===== config.mk =====
export PLATFORM = asap7
export DESIGN_NAME = vc_player
export DESIGN_NICKNAME = d
export VERILOG_FILES = /design/src/rtl/vc_pkg.sv /design/src/rtl/vc_fifo.sv /design/src/rtl/vc_player.sv
export SDC_FILE = /design/constraint.sdc
export NUM_CORES = 1
export LEC_CHECK = 0
export BUFFER_PORTS_ARGS = -buffer_cell BUFx2_ASAP7_75t_R
export CELL_PAD_IN_SITES_DETAIL_PLACEMENT = 0
export CELL_PAD_IN_SITES_GLOBAL_PLACEMENT = 1
export CORE_UTILIZATION = 40
export CORNER = TC
export CTS_CLUSTER_DIAMETER = 5
export DETAILED_ROUTE_END_ITERATION = 10
export PLACE_DENSITY_LB_ADDON = 0.05
export SETUP_SLACK_MARGIN = 10.0
export SLEW_MARGIN = 20
export SYNTH_ARGS = -nofsm -noshare
export SYNTH_HDL_FRONTEND = slang
export SYNTH_SLANG_ARGS = --single-unit
export TNS_END_PERCENT = 50

===== constraint.sdc =====
# times in ps, capacitances in fF
create_clock -name clk -period 685 [get_ports clk]
set_input_delay 137 -clock clk [delete_from_list [all_inputs] [get_ports clk]]
set_output_delay 137 -clock clk [all_outputs]
set_load 5 [all_outputs]

===== src/rtl/vc_pkg.sv =====
// Shared types for the value-change player: event record, FSM states and default widths.
package vc_pkg;

    localparam int VC_DW    = 8;
    localparam int VC_TW    = 16;
    localparam int VC_DEPTH = 4;

    typedef struct packed {
        logic             last;
        logic [VC_TW-1:0] delta;
        logic [VC_DW-1:0] value;
    } vc_event_t;

    typedef enum logic [1:0] {
        IDLE,
        RUN,
        DONE
    } vc_state_e;

endpackage


===== src/rtl/vc_fifo.sv =====
// Synchronous event FIFO with flush; head is the oldest entry, valid whenever empty_o is low.
module vc_fifo
    import vc_pkg::*;
#(
    parameter type T     = vc_event_t,
    parameter int  DEPTH = VC_DEPTH
) (
    input  logic                     clk,
    input  logic                     rst,
    input  logic                     push_i,
    input  logic                     pop_i,
    input  logic                     flush_i,
    input  T                         din_i,
    output logic                     full_o,
    output logic                     empty_o,
    output logic [$clog2(DEPTH):0]   level_o,
    output T                         head_o
);

    localparam int AW = $clog2(DEPTH);
    localparam int LW = AW + 1;

    T                mem_q [DEPTH];
    logic [AW-1:0]   wr_q;
    logic [AW-1:0]   rd_q;
    logic [LW-1:0]   cnt_q;
    logic            do_push;
    logic            do_pop;

    assign full_o  = (cnt_q == LW'(DEPTH));
    assign empty_o = (cnt_q == '0);
    assign level_o = cnt_q;
    assign head_o  = mem_q[rd_q];

    assign do_push = push_i && !full_o;
    assign do_pop  = pop_i && !empty_o;

    // Storage needs no reset: an entry is only observed after it has been written.
    always_ff @(posedge clk) begin
        if (do_push && !rst && !flush_i) begin
            mem_q[wr_q] <= din_i;
        end
    end

    always_ff @(posedge clk) begin
        if (rst || flush_i) begin
            wr_q  <= '0;
            rd_q  <= '0;
            cnt_q <= '0;
        end else begin
            if (do_push) begin
                wr_q <= wr_q + 1'b1;
            end
            if (do_pop) begin
                rd_q <= rd_q + 1'b1;
            end
            case ({do_push, do_pop})
                2'b10:   cnt_q <= cnt_q + 1'b1;
                2'b01:   cnt_q <= cnt_q - 1'b1;
                default: cnt_q <= cnt_q;
            endcase
        end
    end

endmodule


===== src/rtl/vc_player.sv =====
// Value-change playback transmitter: replays buffered {delta, value, last} events onto wave_out
// so each value lands exactly delta cycles after the previous change.
module vc_player
    import vc_pkg::*;
#(
    parameter int             DW       = VC_DW,
    parameter int             TW       = VC_TW,
    parameter int             DEPTH    = VC_DEPTH,
    parameter logic [DW-1:0]  INIT_VAL = '0
) (
    input  logic                     clk,
    input  logic                     rst,
    input  logic                     start,
    input  logic                     stop,
    input  logic                     ev_valid,
    output logic                     ev_ready,
    input  logic [TW-1:0]            ev_delta,
    input  logic [DW-1:0]            ev_value,
    input  logic                     ev_last,
    output logic [DW-1:0]            wave_out,
    output logic                     wave_chg,
    output logic                     busy,
    output logic                     done,
    output logic                     underrun,
    output logic [$clog2(DEPTH):0]   level
);

    typedef struct packed {
        logic          last;
        logic [TW-1:0] delta;
        logic [DW-1:0] value;
    } ev_t;

    vc_state_e      state_q;
    logic [TW-1:0]  timer_q;
    logic [DW-1:0]  wave_q;
    logic           chg_q;
    logic           under_q;
    logic           stall_q;

    ev_t            head;
    ev_t            din;
    logic           fifo_full;
    logic           fifo_empty;
    logic [TW-1:0]  d_eff;
    logic           apply;
    logic           push;

    assign din      = '{last: ev_last, delta: ev_delta, value: ev_value};
    assign ev_ready = !fifo_full;
    assign push     = ev_valid && ev_ready;

    // A zero delta still costs one cycle; after an underrun stall the head goes out as soon as it exists.
    assign d_eff = (head.delta == '0) ? TW'(1) : head.delta;
    assign apply = (state_q == RUN) && !stop && !fifo_empty &&
                   (stall_q || (timer_q >= d_eff - TW'(1)));

    vc_fifo #(
        .T     (ev_t),
        .DEPTH (DEPTH)
    ) u_fifo (
        .clk     (clk),
        .rst     (rst),
        .push_i  (push),
        .pop_i   (apply),
        .flush_i (stop),
        .din_i   (din),
        .full_o  (fifo_full),
        .empty_o (fifo_empty),
        .level_o (level),
        .head_o  (head)
    );

    always_ff @(posedge clk) begin
        if (rst) begin
            state_q <= IDLE;
            timer_q <= '0;
            wave_q  <= INIT_VAL;
            chg_q   <= 1'b0;
            under_q <= 1'b0;
            stall_q <= 1'b0;
        end else if (stop) begin
            state_q <= IDLE;
            timer_q <= '0;
            wave_q  <= INIT_VAL;
            chg_q   <= 1'b0;
            under_q <= 1'b0;
            stall_q <= 1'b0;
        end else begin
            chg_q <= 1'b0;
            case (state_q)
                IDLE: begin
                    if (start) begin
                        state_q <= RUN;
                        timer_q <= '0;
                        stall_q <= 1'b0;
                    end
                end
                RUN: begin
                    if (apply) begin
                        wave_q  <= head.value;
                        chg_q   <= 1'b1;
                        timer_q <= '0;
                        stall_q <= 1'b0;
                        if (head.last) begin
                            state_q <= DONE;
                        end
                    end else if (fifo_empty) begin
                        // Nothing to play: the minimum one-cycle gap has elapsed, so this is an underrun.
                        stall_q <= 1'b1;
                        under_q <= 1'b1;
                    end else if (!stall_q) begin
                        timer_q <= timer_q + TW'(1);
                    end
                end
                DONE: begin
                    if (start) begin
                        state_q <= RUN;
                        timer_q <= '0;
                        under_q <= 1'b0;
                        stall_q <= 1'b0;
                    end
                end
                default: begin
                    state_q <= IDLE;
                end
            endcase
        end
    end

    assign wave_out = wave_q;
    assign wave_chg = chg_q;
    assign busy     = (state_q == RUN);
    assign done     = (state_q == DONE);
    assign underrun = under_q;

endmodule


==> summary.txt, run 1 <==
Status
  • Status: complete, no violations

STA
  • Actual slew at the worst max-slew pin: 195.6 ps
  • Clock Skew: 7.223 ps
  • Slew Viols, Final: 0
  • Fmax: 1539 MHz
  • Worst rel slew slack: 38.86%
  • Final setup vio count: 0
  • Fin Setup TNS: 0 ps
  • Hold Vio Cnt, Final: 0
  • Fin worst setup slack: between 30 and 40 ps
  • Tmin final: between 600 and 700 ps
  • Tcrit/Tclk final: about 95%
  • RSZ-0062 raised after global routing: false

Route
  • Via Count: roughly 7300
  • M2 Routed Length: 1.011 mm
  • Mean routed wirelength per cell: 2.136 um
  • DR top layer: M5
  • Initial DRC Count: 232
  • M3 WL post-DR: 985 um
  • Avg Vias per Cell: between 7 and 8
  • DRT Pass-1 Iters: 5
  • DR DRC count: 0
  • Routed Wire Length: 2.157 mm
  • ANT nets after route: 0
  • M4 Routed Length: 125 um

Pwr
  • Comb power frac: 20.3%
  • PwrDens: 6058 mW/mm^2
  • Internal power: 512.1 uW
  • Switching share of power: 28.57%
  • Leakage: 0.1009 uW
  • Sequential Power Share: 43.1%
  • Clock share of power: a little over a third
  • Maximum vdd drop: 0.002219 V
  • Net Sw Power: 204.8 uW

Min path
  • Type of the worst min-delay path: register to register
  • Min-delay src: u_fifo.wr_q[0]
  • Hold depth: 2
  • Worst Hold Path EP: u_fifo.wr_q[1]

Global route
  • GR Overflow Total: 0
  • First-pass GRT wire length: 3.436 mm
  • Total track usage: 7.783%
  • Largest net degree at the start of global routing: 58
  • Vias in the first global route: about 6800

Synthesis
  • Top_reg_cell synth: DFFHQNx1
  • Yosys reg bits: 138
  • Top cells by area, synth: DFFHQNx1 37%, AO21x1 9.6%, NOR2x1 9.5%
  • YS warnings: 1
  • Cell variety after synth: 43
  • Post-synthesis cell count: approximately 850
  • Register area share after synthesis: 37.22%
  • FFs w/ async S/R, synth: 0%
  • Mapped Nets: ~880
  • Post-synthesis cell area: about 110 sq um
  • Synth area leader: DFFHQNx1
  • Post-synth top area share: 37.22%
  • Syn Area/Cell: 0.1269 sq um
  • Synth cell count leaders: 138 x DFFHQNx1, 119 x AO21x1, 118 x NOR2x1, 83 x INVx1, 54 x OA211x2
  • Most frequent cell after synthesis: DFFHQNx1

Floorplan
  • Die Area: 340.0 sq um
  • Starting Density: around two fifths
  • Die X: approximately 18 um
  • Cell Rows: 60
  • I/O pin cnt: 46
  • Die span in y: 18.44 um
  • CORE AREA: 265.1 sq um

Layout
  • Ratio of cells with drive above 1 in the final layout: 28.09%
  • Final nets: 907
  • FILL cells: 1364
  • Antenna cells: 0
  • Finished Layout Cells: 1010
  • Reg area: just over 40 sq um
  • Area grow syn2layout: 9.480%
  • Area of the multi-input gates: 59.28 sq um

Placed design
  • Placer Congestion: around 0.55
  • Placed cells: between 900 and 1000
  • Setup WS pre-CTS: 34.45 ps
  • IO buf count: 45
  • Dpl hpwl: 1.519 mm

Setup path
  • Worst EP arrival: 727 ps
  • R2R setup slack: between 30 and 40 ps
  • Crit start category: register
  • CP max-delay cell: DFFHQNx2
  • Critical Path Fanout Max: 57
  • CP endpoint kind: register
  • Reg-to-reg critical path endpoint: wave_out[1]
  • Crit Path Class: register to register
  • Crit-path max cell delay: 63 ps
  • Worst EP required: 762 ps
  • Critical Path, Cell by Cell: BUFx6f > OA211x2 > OR4x1 > OR4x2 > OR5x1 > XOR2x2 > XNOR2x1 > AND5x1 > AND4x1 > AOI22x1 > BUFx3 > OR3x1 > OA211x2
  • Cell mode on critical path: OA211x2
  • Worst Reg2Reg Path Length in Cells: 13

CTS
  • CTS max path bufs: 2
  • Worst skew pair latency: between 80 and 90 ps
  • CTS H-tree lvls: 4
  • CTS tree: built
  • Root buffer cell: BUFx4
  • Num Clock Sinks: roughly 140
  • CTS Buf Count: 17
  • Clk slew on worst S/H paths: roughly 18 ps

Run
  • Max cap viols: 0
cell families (layout without fill, tap and decap cells):
group | after synthesis | after routing | synth area share, %
buf+inv | 139 | 177 | 7.957
flops | 138 | 138 | 37.22
compound gates | 262 | 262 | 27.28
simple gates | 297 | 297 | 25.14
xor+xnor | 16 | 16 | 2.401
placed cells by master (no fill, tap or decap), types with 3 or more instances in the layout:
cell,synthesis,final
NOR3x1,3,3
OR5x1,4,4
DFFHQNx1,138,137
CKINVDCx6p67,0,3
AO21x1,119,119
OR3x1,25,25
BUFx6f,5,3
AND2x2,24,24
BUFx2,39,46
INVx1,83,83
AOI21x1,5,5
BUFx10,0,16
AND5x1,4,4
AND3x1,23,23
OR2x2,22,22
OR4x1,7,7
OAI21x1,6,6
NOR2x1,118,118
INVx6,0,3
BUFx3,10,14
AOI221x1,3,3
XNOR2x2,12,12
AO32x1,17,17
AO221x1,3,3
OA21x2,19,19
AO211x2,9,9
OA211x2,54,54
NAND2x1,53,53
AND4x1,10,10
AOI211x1,15,15
flip-flops by register name (all words and copies together) (netlist names), named ones only:
name	cells
u_fifo.mem_q	100
timer_q	16
wave_out	8
u_fifo.level_o	3
state_q	2
u_fifo.rd_q	2
u_fifo.wr_q	2
stall_q	1
underrun	1
wave_chg	1
worst max-delay path by stage:
stage | from | cells after the start | end | slack (ps)
global route | register | 14 | wave_out[1] | 18
detailed placement | register | 13 | timer_q[14] | 34
global placement | register | 13 | timer_q[14] | 40
CTS | register | 13 | timer_q[14] | 27
floorplan | register | 16 | register | 100
finish | register | 13 | wave_out[1] | 35
layout make-up:
type | instances | share of cell area (%)
Inverter | 83 | 3.067
Clock buffer | 20 | 3.646
Tap cell | 120 | 2.956
Timing Repair Buffer | 62 | 4.176
Sequential cell | 138 | 34.01
Clock inverter | 12 | 2.057
Multi-Input combinational cell | 575 | 50.09
power by group through the flow:
stage	Combinational, uW	Clock [uW]	Sequential [uW]
final	145	262	309
after global routing	153	273	311
after CTS	145	265	310
after detailed placement	145	0	318
after global placement	144	0	318
after floorplan	129	0	315
routing by layer:
layer,vias up,track usage (%)
M4,33,1.996
M3,280,14.65
M7,-,0
M1,2991,-
M5,0,1.520
M2,3980,19.96
M6,0,0
repair_timing:
action                                  in CTS  in global routing
setup buffers                                0                  1
resized for setup                            0                  1
endpoints found under the setup margin       0                 12
endpoints found under the hold margin        0                  0
hold buffers                                 0                  0
critical path, delay by kind of cell, from the launching register on:
family	cells	cell delay (ps)
simple gates	6	296
compound gates	3	117
buf+inv	2	69
xor+xnor	2	64
flops	1	63
metrics by stage:
step | total power, uW | hold slack (ps) | instance area (sq um) | util (%)
global placement | 461.7 | 67.48 | 111.5 | 42.05
CTS | 720.7 | 66.80 | 118.2 | 44.59
finish | 717.1 | 66.61 | 118.4 | 44.65
floorplan | 444.7 | 65.77 | 108.1 | -
detailed placement | 462.8 | 68.29 | 111.5 | 42.05
global route | 737.0 | 66.02 | 118.4 | 44.65
(Power assumes the default switching activity.)
==> inputs of run 2 (changes only) <==
Settings changed: CORE_ASPECT_RATIO set to 2, RECOVER_POWER set to 25.
==> run 2 against run 1 <==
  * Flip-flop and latch count did not move
  * Clock skew fell by 0.33 ps
  * Clock power up 24%
  * Wire length up 2.5%
  * Design area grew 1.8%
  * Non-clock buffer count grew 1
  * Global-route usage rose by 0.28 points
  * Count of clock-buffer cells in the layout increased by 6
  * Largest power group is now the clock network
  * Highest routed layer unchanged
==> summary.txt, run 2 (synthesized netlist as in run 1, its figures left out) <==
Status
  • Status: complete, no violations

Route
  • Mean routed wirelength per cell: 2.085 um (-2.4%)
  • ANT nets after route: 0 (unchanged)
  • Initial DRC Count: 135 (-42%)
  • Routed Wire Length: 2.212 mm (+2.5%)
  • Avg Vias per Cell: 6.867 (-4.8%)
  • DR top layer: M5
  • DR DRC count: 0 (unchanged)
  • Via Count: 7286 (+0.027%)
  • M2 Routed Length: 856 um (-15%)
  • DRT Pass-1 Iters: 3 (-2)
  • M4 Routed Length: 109 um (-13%)
  • M3 WL post-DR: 1.200 mm (+22%)

CTS
  • CTS tree: built
  • CTS max path bufs: 2 (unchanged)
  • CTS Buf Count: 17 (unchanged)
  • CTS resizes: 0 (unchanged)
  • Clk slew on worst S/H paths: 12 ps (-5 ps)
  • Hold_buf cts: 0 (unchanged)
  • Worst skew pair latency: 79 ps (-7 ps)
  • Root buffer cell: BUFx8
  • Num Clock Sinks: 138 (unchanged)
  • Post-CTS setup buffer count: 0 (unchanged)
  • CTS H-tree lvls: 4 (unchanged)

Layout
  • FILL cells: 1360 (-0.29%)
  • Max reg flops: 100 (unchanged)
  • Final Util: 45.44% (+0.79 points)
  • Final Cell Area: 120.5 sq um (+1.8%)
  • Antenna cells: 0 (unchanged)
  • Area grow syn2layout: 11.48%
  • Most flops, register: u_fifo.mem_q
  • Final nets: 908 (+0.11%)
  • Ratio of cells with drive above 1 in the final layout: 28.06% (-0.032 points)
  • Most frequent cells in the layout: 137 x DFFHQNx1, 119 x AO21x1, 118 x NOR2x1
  • Commonest non-fill, non-tap cell in the layout: DFFHQNx1

STA
  • Hold Vio Cnt, Final: 0 (unchanged)
  • Tcrit/Tclk final: 94.92% (about the same)
  • Tmin final: 650.2 ps (+0.6092 ps)
  • Fin Setup TNS: 0 ps (unchanged)
  • RSZ-0062 raised after global routing: false
  • Slew Viols, Final: 0 (unchanged)
  • Clock Skew: 6.898 ps (-0.3251 ps)
  • Fmax: 1538 MHz (about the same)
  • Final setup vio count: 0 (unchanged)
  • Actual slew at the worst max-slew pin: 267.3 ps (+71.66 ps)
  • Worst rel slew slack: 16.47% (-22 points)
  • Hold Slack: 70.48 ps (+3.866 ps)

Placed design
  • Placer Congestion: 0.5410 (-1.5%)
  • Area after DPL: 113.1 sq um (+1.5%)
  • Dpl hpwl: 1.595 mm (+5.0%)
  • IO buf count: 45 (unchanged)

Pwr
  • Final Power: 781.8 uW (+9.0%)
  • Leakage: 0.1039 uW (+3.0%)
  • PwrDens: 6487 mW/mm^2 (+7.1%)
  • Maximum vdd drop: 0.002324 V (+4.8%)

Floorplan
  • CORE AREA: 265.2 sq um (about the same)
  • I/O pin cnt: 46 (unchanged)
  • Starting Density: 40.76% (about the same)
  • Die Area: 344.0 sq um (+1.2%)
  • Cell Rows: 85 (+42%)
  • Die X: 13.62 um (-26%)
  • Die span in y: 25.25 um (+37%)

Setup path
  • R2R setup slack: 35 ps (about the same)
  • CP endpoint kind: register
  • Worst Reg2Reg Path Length in Cells: 13 (unchanged)
  • Worst EP required: 754 ps (-8 ps)
  • Reg-to-reg critical path endpoint: timer_q[4]
  • Crit Path Class: register to register
  • Worst EP arrival: 719 ps (-8 ps)
  • Crit start category: register
  • Critical Path Fanout Max: 57 (unchanged)

Run
  • Max cap viols: 0 (unchanged)

Global route
  • GR Overflow Total: 0 (unchanged)
  • First-pass GRT wire length: 3.463 mm (+0.79%)
  • Total track usage: 8.062% (+0.28 points)
  • Largest net degree at the start of global routing: 58 (unchanged)
  • Vias in the first global route: 6849 (+1.4%)

Min path
  • Hold depth: 2 (unchanged)
  • Min-delay src: u_fifo.mem_q[2][23]
  • Worst Hold Path EP: u_fifo.mem_q[2][23]
  • Type of the worst min-delay path: register to register
run 2: cell types whose count changed in the layout (fill, tap and decap cells not counted), sizes merged:
| cell | previous run | this run |
|---|---|---|
| INV | 90 | 89 |
| CKINVDC | 5 | 0 |
| BUF | 82 | 89 |
run 2: layout make-up:
class	count	area [sq um]	area share [%]
Multi-Input combinational cell	575	59.27	49.18
Clock buffer	26	6.853	5.686
Tap cell	170	4.957	4.113
Inverter	83	3.630	3.012
Timing Repair Buffer	63	5.001	4.150
Clock inverter	6	0.5540	0.4597
Sequential cell	138	40.26	33.40
run 2: worst max-delay path by stage:
stage / from / endpoint / slack, ps
final: register / timer_q[4] / 35
after global routing: register / timer_q[1] / 21
after CTS: register / timer_q[14] / 36
after detailed placement: register / timer_q[14] / 42
after global placement: register / timer_q[1] / 50
after floorplan: register / register / 100
run 2: layer usage:
| metal | up-vias | global-route usage, % |
|---|---|---|
| M3 | 218 | 17.73 |
| M5 | 0 | 2.272 |
| M2 | 4036 | 16.74 |
| M7 | - | 0 |
| M6 | 0 | 0 |
| M4 | 38 | 2.186 |
| M1 | 2994 | - |
run 2: worst max-delay path, stage by stage (launching register included):
cell and delay [ps]:
DFFHQNx2 58, BUFx6f 42, AND2x2 38, AOI211x1 14
OR4x1 50, OR4x2 61, OR5x1 53, XOR2x2 41
XNOR2x1 22, AND5x1 45, AND4x1 46, AOI221x1 70
AO32x1 59, AO32x1 32
run 2: report_power, final:
part | leakage (uW) | switching, uW | internal, uW
Clock | 0.0113 | 111 | 213
Sequential | 0.0306 | 23.6 | 288
Combinational | 0.0620 | 65.3 | 81.1
Total | 0.104 | 200 | 582
run 2: through the flow:
step | setup WS, ps | std cells
global route | 21.05 | 1061
global placement | 49.85 | 1029
floorplan | 99.85 | 852
CTS | 36.50 | 1061
detailed placement | 42.05 | 1029
finish | 34.77 | 1061
==> inputs of run 3 (changes only) <==
Settings changed: ABC_AREA set to 1.
==> run 3 against run 2 <==
  * Sequential share of layout area decreased by 3.6 points
  * Worst setup slack gained 15 ps
  * Wire length up 7.3%
  * Power rose by 8.5%
  * Critical path depth grew 6
  * Count of clock-buffer cells in the layout down 3
  * Clock power increased by 10%
  * Via count increased by 4.0%
  * Highest routed layer unchanged
==> summary.txt, run 3 <==
Status
  • Status: complete, no violations

Floorplan
  • Cell Rows: 90 (+5.9%)
  • Starting Density: 40.66% (-0.11 points)
  • Die Area: 380.5 sq um (+11%)
  • I/O pin cnt: 46 (unchanged)
  • Die span in y: 26.61 um (+5.4%)
  • Die X: 14.30 um (+5.0%)
  • CORE AREA: 297.9 sq um (+12%)

Layout
  • Most flops, register: u_fifo.mem_q
  • FILL cells: 1634 (+20%)
  • Antenna cells: 0 (unchanged)
  • Commonest non-fill, non-tap cell in the layout: NOR2x1
  • Final nets: 1034 (+14%)
  • Ratio of cells with drive above 1 in the final layout: 17.90% (-10 points)
  • Area grow syn2layout: 11.64%
  • Most frequent cells in the layout: 217 x NOR2x1, 139 x AO21x1, 137 x DFFHQNx1
  • Final Util: 45.39% (-0.054 points)
  • Max reg flops: 100 (unchanged)

Placed design
  • IO buf count: 45 (unchanged)
  • Dpl hpwl: 1.702 mm (+6.7%)
  • Placer Congestion: 0.5244 (-3.1%)

Setup path
  • Reg-to-reg critical path endpoint: timer_q[10]
  • CP endpoint kind: register
  • CP max-delay cell: DFFHQNx2
  • Worst EP required: 743 ps (-11 ps)
  • Worst Reg2Reg Path Length in Cells: 19 (+6)
  • Cell mode on critical path: NOR2x1
  • Worst EP arrival: 693 ps (-27 ps)
  • Crit-path max cell delay: 68 ps (-2 ps)
  • Number of cells on the critical path: 19 (+6)
  • R2R setup slack: 50 ps (+15 ps)
  • Crit start category: register
  • Critical Path Fanout Max: 56 (-1.8%)
  • Critical Path, Cell by Cell: BUFx10 > OAI21x1 > NOR2x1 > OAI22x1 > NOR2x1 > NAND2x1 > OAI21x1 > NOR2x2 > XNOR2x2 > XOR2x2 > NOR2x1 > NAND2x1 > NOR2x1 > NAND2x1 > AOI21x1 > OAI21x1 > BUFx3 > NAND3x1 > AOI21x1
  • Crit Path Class: register to register
  • CP delay by family, top: simple AND/OR/NAND/NOR gates
  • Sum of buffers and inverters on the critical path: 2 (+1)

Route
  • M3 WL post-DR: 1.301 mm (+8.4%)
  • M2 Routed Length: 943 um (+10%)
  • Routed Wire Length: 2.373 mm (+7.3%)
  • Mean routed wirelength per cell: 1.982 um (-4.9%)
  • DR DRC count: 0 (unchanged)
  • Via Count: 7580 (+4.0%)
  • DRT Pass-1 Iters: 3 (unchanged)
  • Avg Vias per Cell: 6.332 (-7.8%)
  • M4 Routed Length: 75 um (-31%)
  • Initial DRC Count: 118 (-13%)
  • ANT nets after route: 0 (unchanged)

Pwr
  • Clock share of power: 42.1% (+0.7 points)
  • Internal power: 599.0 uW (+3.0%)
  • Sequential Power Share: 36.5% (-3.4 points)
  • Maximum vdd drop: 0.002335 V (+0.48%)
  • Leakage: 0.1162 uW (+12%)
  • Net Sw Power: 248.8 uW (+24%)
  • PwrDens: 6272 mW/mm^2 (-3.3%)
  • Comb power frac: 21.4% (+2.7 points)
  • Switching share of power: 29.34% (+3.8 points)

CTS
  • CTS Buf Count: 17 (unchanged)
  • CTS tree: built
  • Root buffer cell: BUFx8
  • Worst skew pair latency: 82 ps (+3 ps)
  • CTS H-tree lvls: 4 (unchanged)
  • CTS max path bufs: 2 (unchanged)
  • Num Clock Sinks: 138 (unchanged)
  • Hold_buf cts: 0 (unchanged)
  • Clk slew on worst S/H paths: 13 ps (about the same)

Synthesis
  • FFs w/ async S/R, synth: 0% (unchanged)
  • Post-synthesis cell area: 121.1 sq um (+12%)
  • Synth area leader: DFFHQNx1
  • Synth cell count leaders: 217 x NOR2x1, 139 x AO21x1, 138 x DFFHQNx1, 82 x OAI21x1, 77 x INVx1
  • Mapped Nets: 1001 (+13%)
  • Top cells by area, synth: DFFHQNx1 33%, NOR2x1 16%, AO21x1 10%
  • Register area share after synthesis: 33.23% (-4.0 points)
  • Syn Area/Cell: 0.1247 sq um (-1.7%)
  • Post-synthesis cell count: 971 (+14%)
  • Most frequent cell after synthesis: NOR2x1
  • Cell variety after synth: 32 (-26%)
  • Post-synth top area share: 33.23% (-4.0 points)
  • YS warnings: 1 (unchanged)
  • Yosys reg bits: 138 (unchanged)
  • Top_reg_cell synth: DFFHQNx1

Global route
  • First-pass GRT wire length: 3.777 mm (+9.1%)
  • Total track usage: 7.901% (-0.16 points)
  • Vias in the first global route: 7355 (+7.4%)
  • GR Overflow Total: 0 (unchanged)
  • Largest net degree at the start of global routing: 57 (-1.7%)

Min path
  • Min-delay src: u_fifo.rd_q[1]
  • Type of the worst min-delay path: register to register
  • Hold depth: 1 (-1)

STA
  • Fin Setup TNS: 0 ps (unchanged)
  • Fmax: 1575 MHz (+2.4%)
  • Actual slew at the worst max-slew pin: 202.5 ps (-64.80 ps)
  • Slew Viols, Final: 0 (unchanged)
  • Final setup vio count: 0 (unchanged)
  • Worst rel slew slack: 36.72% (+20 points)
  • Tmin final: 635.0 ps (-15.21 ps)
  • Tcrit/Tclk final: 92.70% (-2.2 points)
  • RSZ-0062 raised after global routing: false
  • Clock Skew: 9.973 ps (+3.075 ps)
  • Hold Vio Cnt, Final: 0 (unchanged)

Run
  • Max cap viols: 0 (unchanged)
[run 3: cell count changes in the layout (fill, tap and decap cells not counted), moves of 20 or more]
cell,before,now
AOI21x1,5,63
NOR2x1,118,217
NAND3x1,0,30
AO21x1,119,139
OA211x2,54,0
XOR2x2,2,27
OAI21x1,6,82
OR3x1,25,3
[run 3: power groups by stage]
| stage | Combinational, uW | Sequential [uW] | Clock [uW] |
|---|---|---|---|
| after floorplan | 163 | 314 | 0 |
| after global placement | 180 | 316 | 0 |
| after detailed placement | 181 | 316 | 0 |
| after CTS | 181 | 310 | 362 |
| after global routing | 192 | 311 | 370 |
| final | 182 | 309 | 357 |
[run 3: worst register-to-register path, stage by stage, from the launching register on]
cell,delay (ps)
DFFHQNx2,68
BUFx10,46
OAI21x1,40
NOR2x1,24
OAI22x1,39
NOR2x1,27
NAND2x1,27
OAI21x1,24
NOR2x2,32
XNOR2x2,50
XOR2x2,39
NOR2x1,12
NAND2x1,19
NOR2x1,17
NAND2x1,14
AOI21x1,15
OAI21x1,25
BUFx3,52
NAND3x1,29
AOI21x1,15
[run 3: stage by stage]
step	instances	instance area, sq um	power [uW]	setup slack [ps]	hold slack [ps]
6_report	1197	135.2	847.9	49.98	64.15
5_1_grt	1197	135.2	873.1	14.90	66.31
4_1_cts	1193	134.9	852.6	44.80	64.46
3_5_place_dp	1161	126.1	496.7	51.53	66.48
3_3_place_gp	1161	126.1	496.5	53.38	65.68
2_1_floorplan	971	121.1	476.9	120.2	61.56
[run 3: cell families after synthesis]
logic type / count (synthesis) / synth area share, %
AOI/OAI and AO/OA: 314 / 26.99
DFF: 138 / 33.23
and+or+nand+nor: 358 / 28.46
xor gates and xnor gates: 29 / 3.853
buffers and inverters: 132 / 7.464
[run 3: how the worst max path moves through the flow]
stage	from	end	slack, ps
floorplan	register	timer_q[14]	120
global placement	register	timer_q[11]	53
detailed placement	register	timer_q[10]	52
CTS	register	timer_q[15]	45
global route	register	timer_q[15]	15
finish	register	timer_q[10]	50
[run 3: layout make-up]
type | instances | area (sq um) | area share [%]
Sequential cell | 138 | 40.26 | 29.77
Timing Repair Buffer | 65 | 5.351 | 3.958
Multi-Input combinational cell | 701 | 71.82 | 53.12
Clock buffer | 23 | 7.144 | 5.284
Clock inverter | 9 | 1.633 | 1.208
Inverter | 81 | 3.747 | 2.771
Tap cell | 180 | 5.249 | 3.882
[run 3: what timing repair did]
action / in CTS / in global routing
endpoints found under the setup margin: 0 / 15
gates resized for setup: 0 / 0
setup buffers: 0 / 4
[run 3: metal layers]
layer | track usage, % | vias up | part of all wire [%]
M1 | - | 3244 | -
M2 | 15.84 | 4109 | 40
M3 | 18.27 | 182 | 55
M4 | 1.488 | 45 | 3.2
M5 | 2.324 | 0 | 2.3
M6 | 0 | 0 | 0
M7 | 0 | - | 0
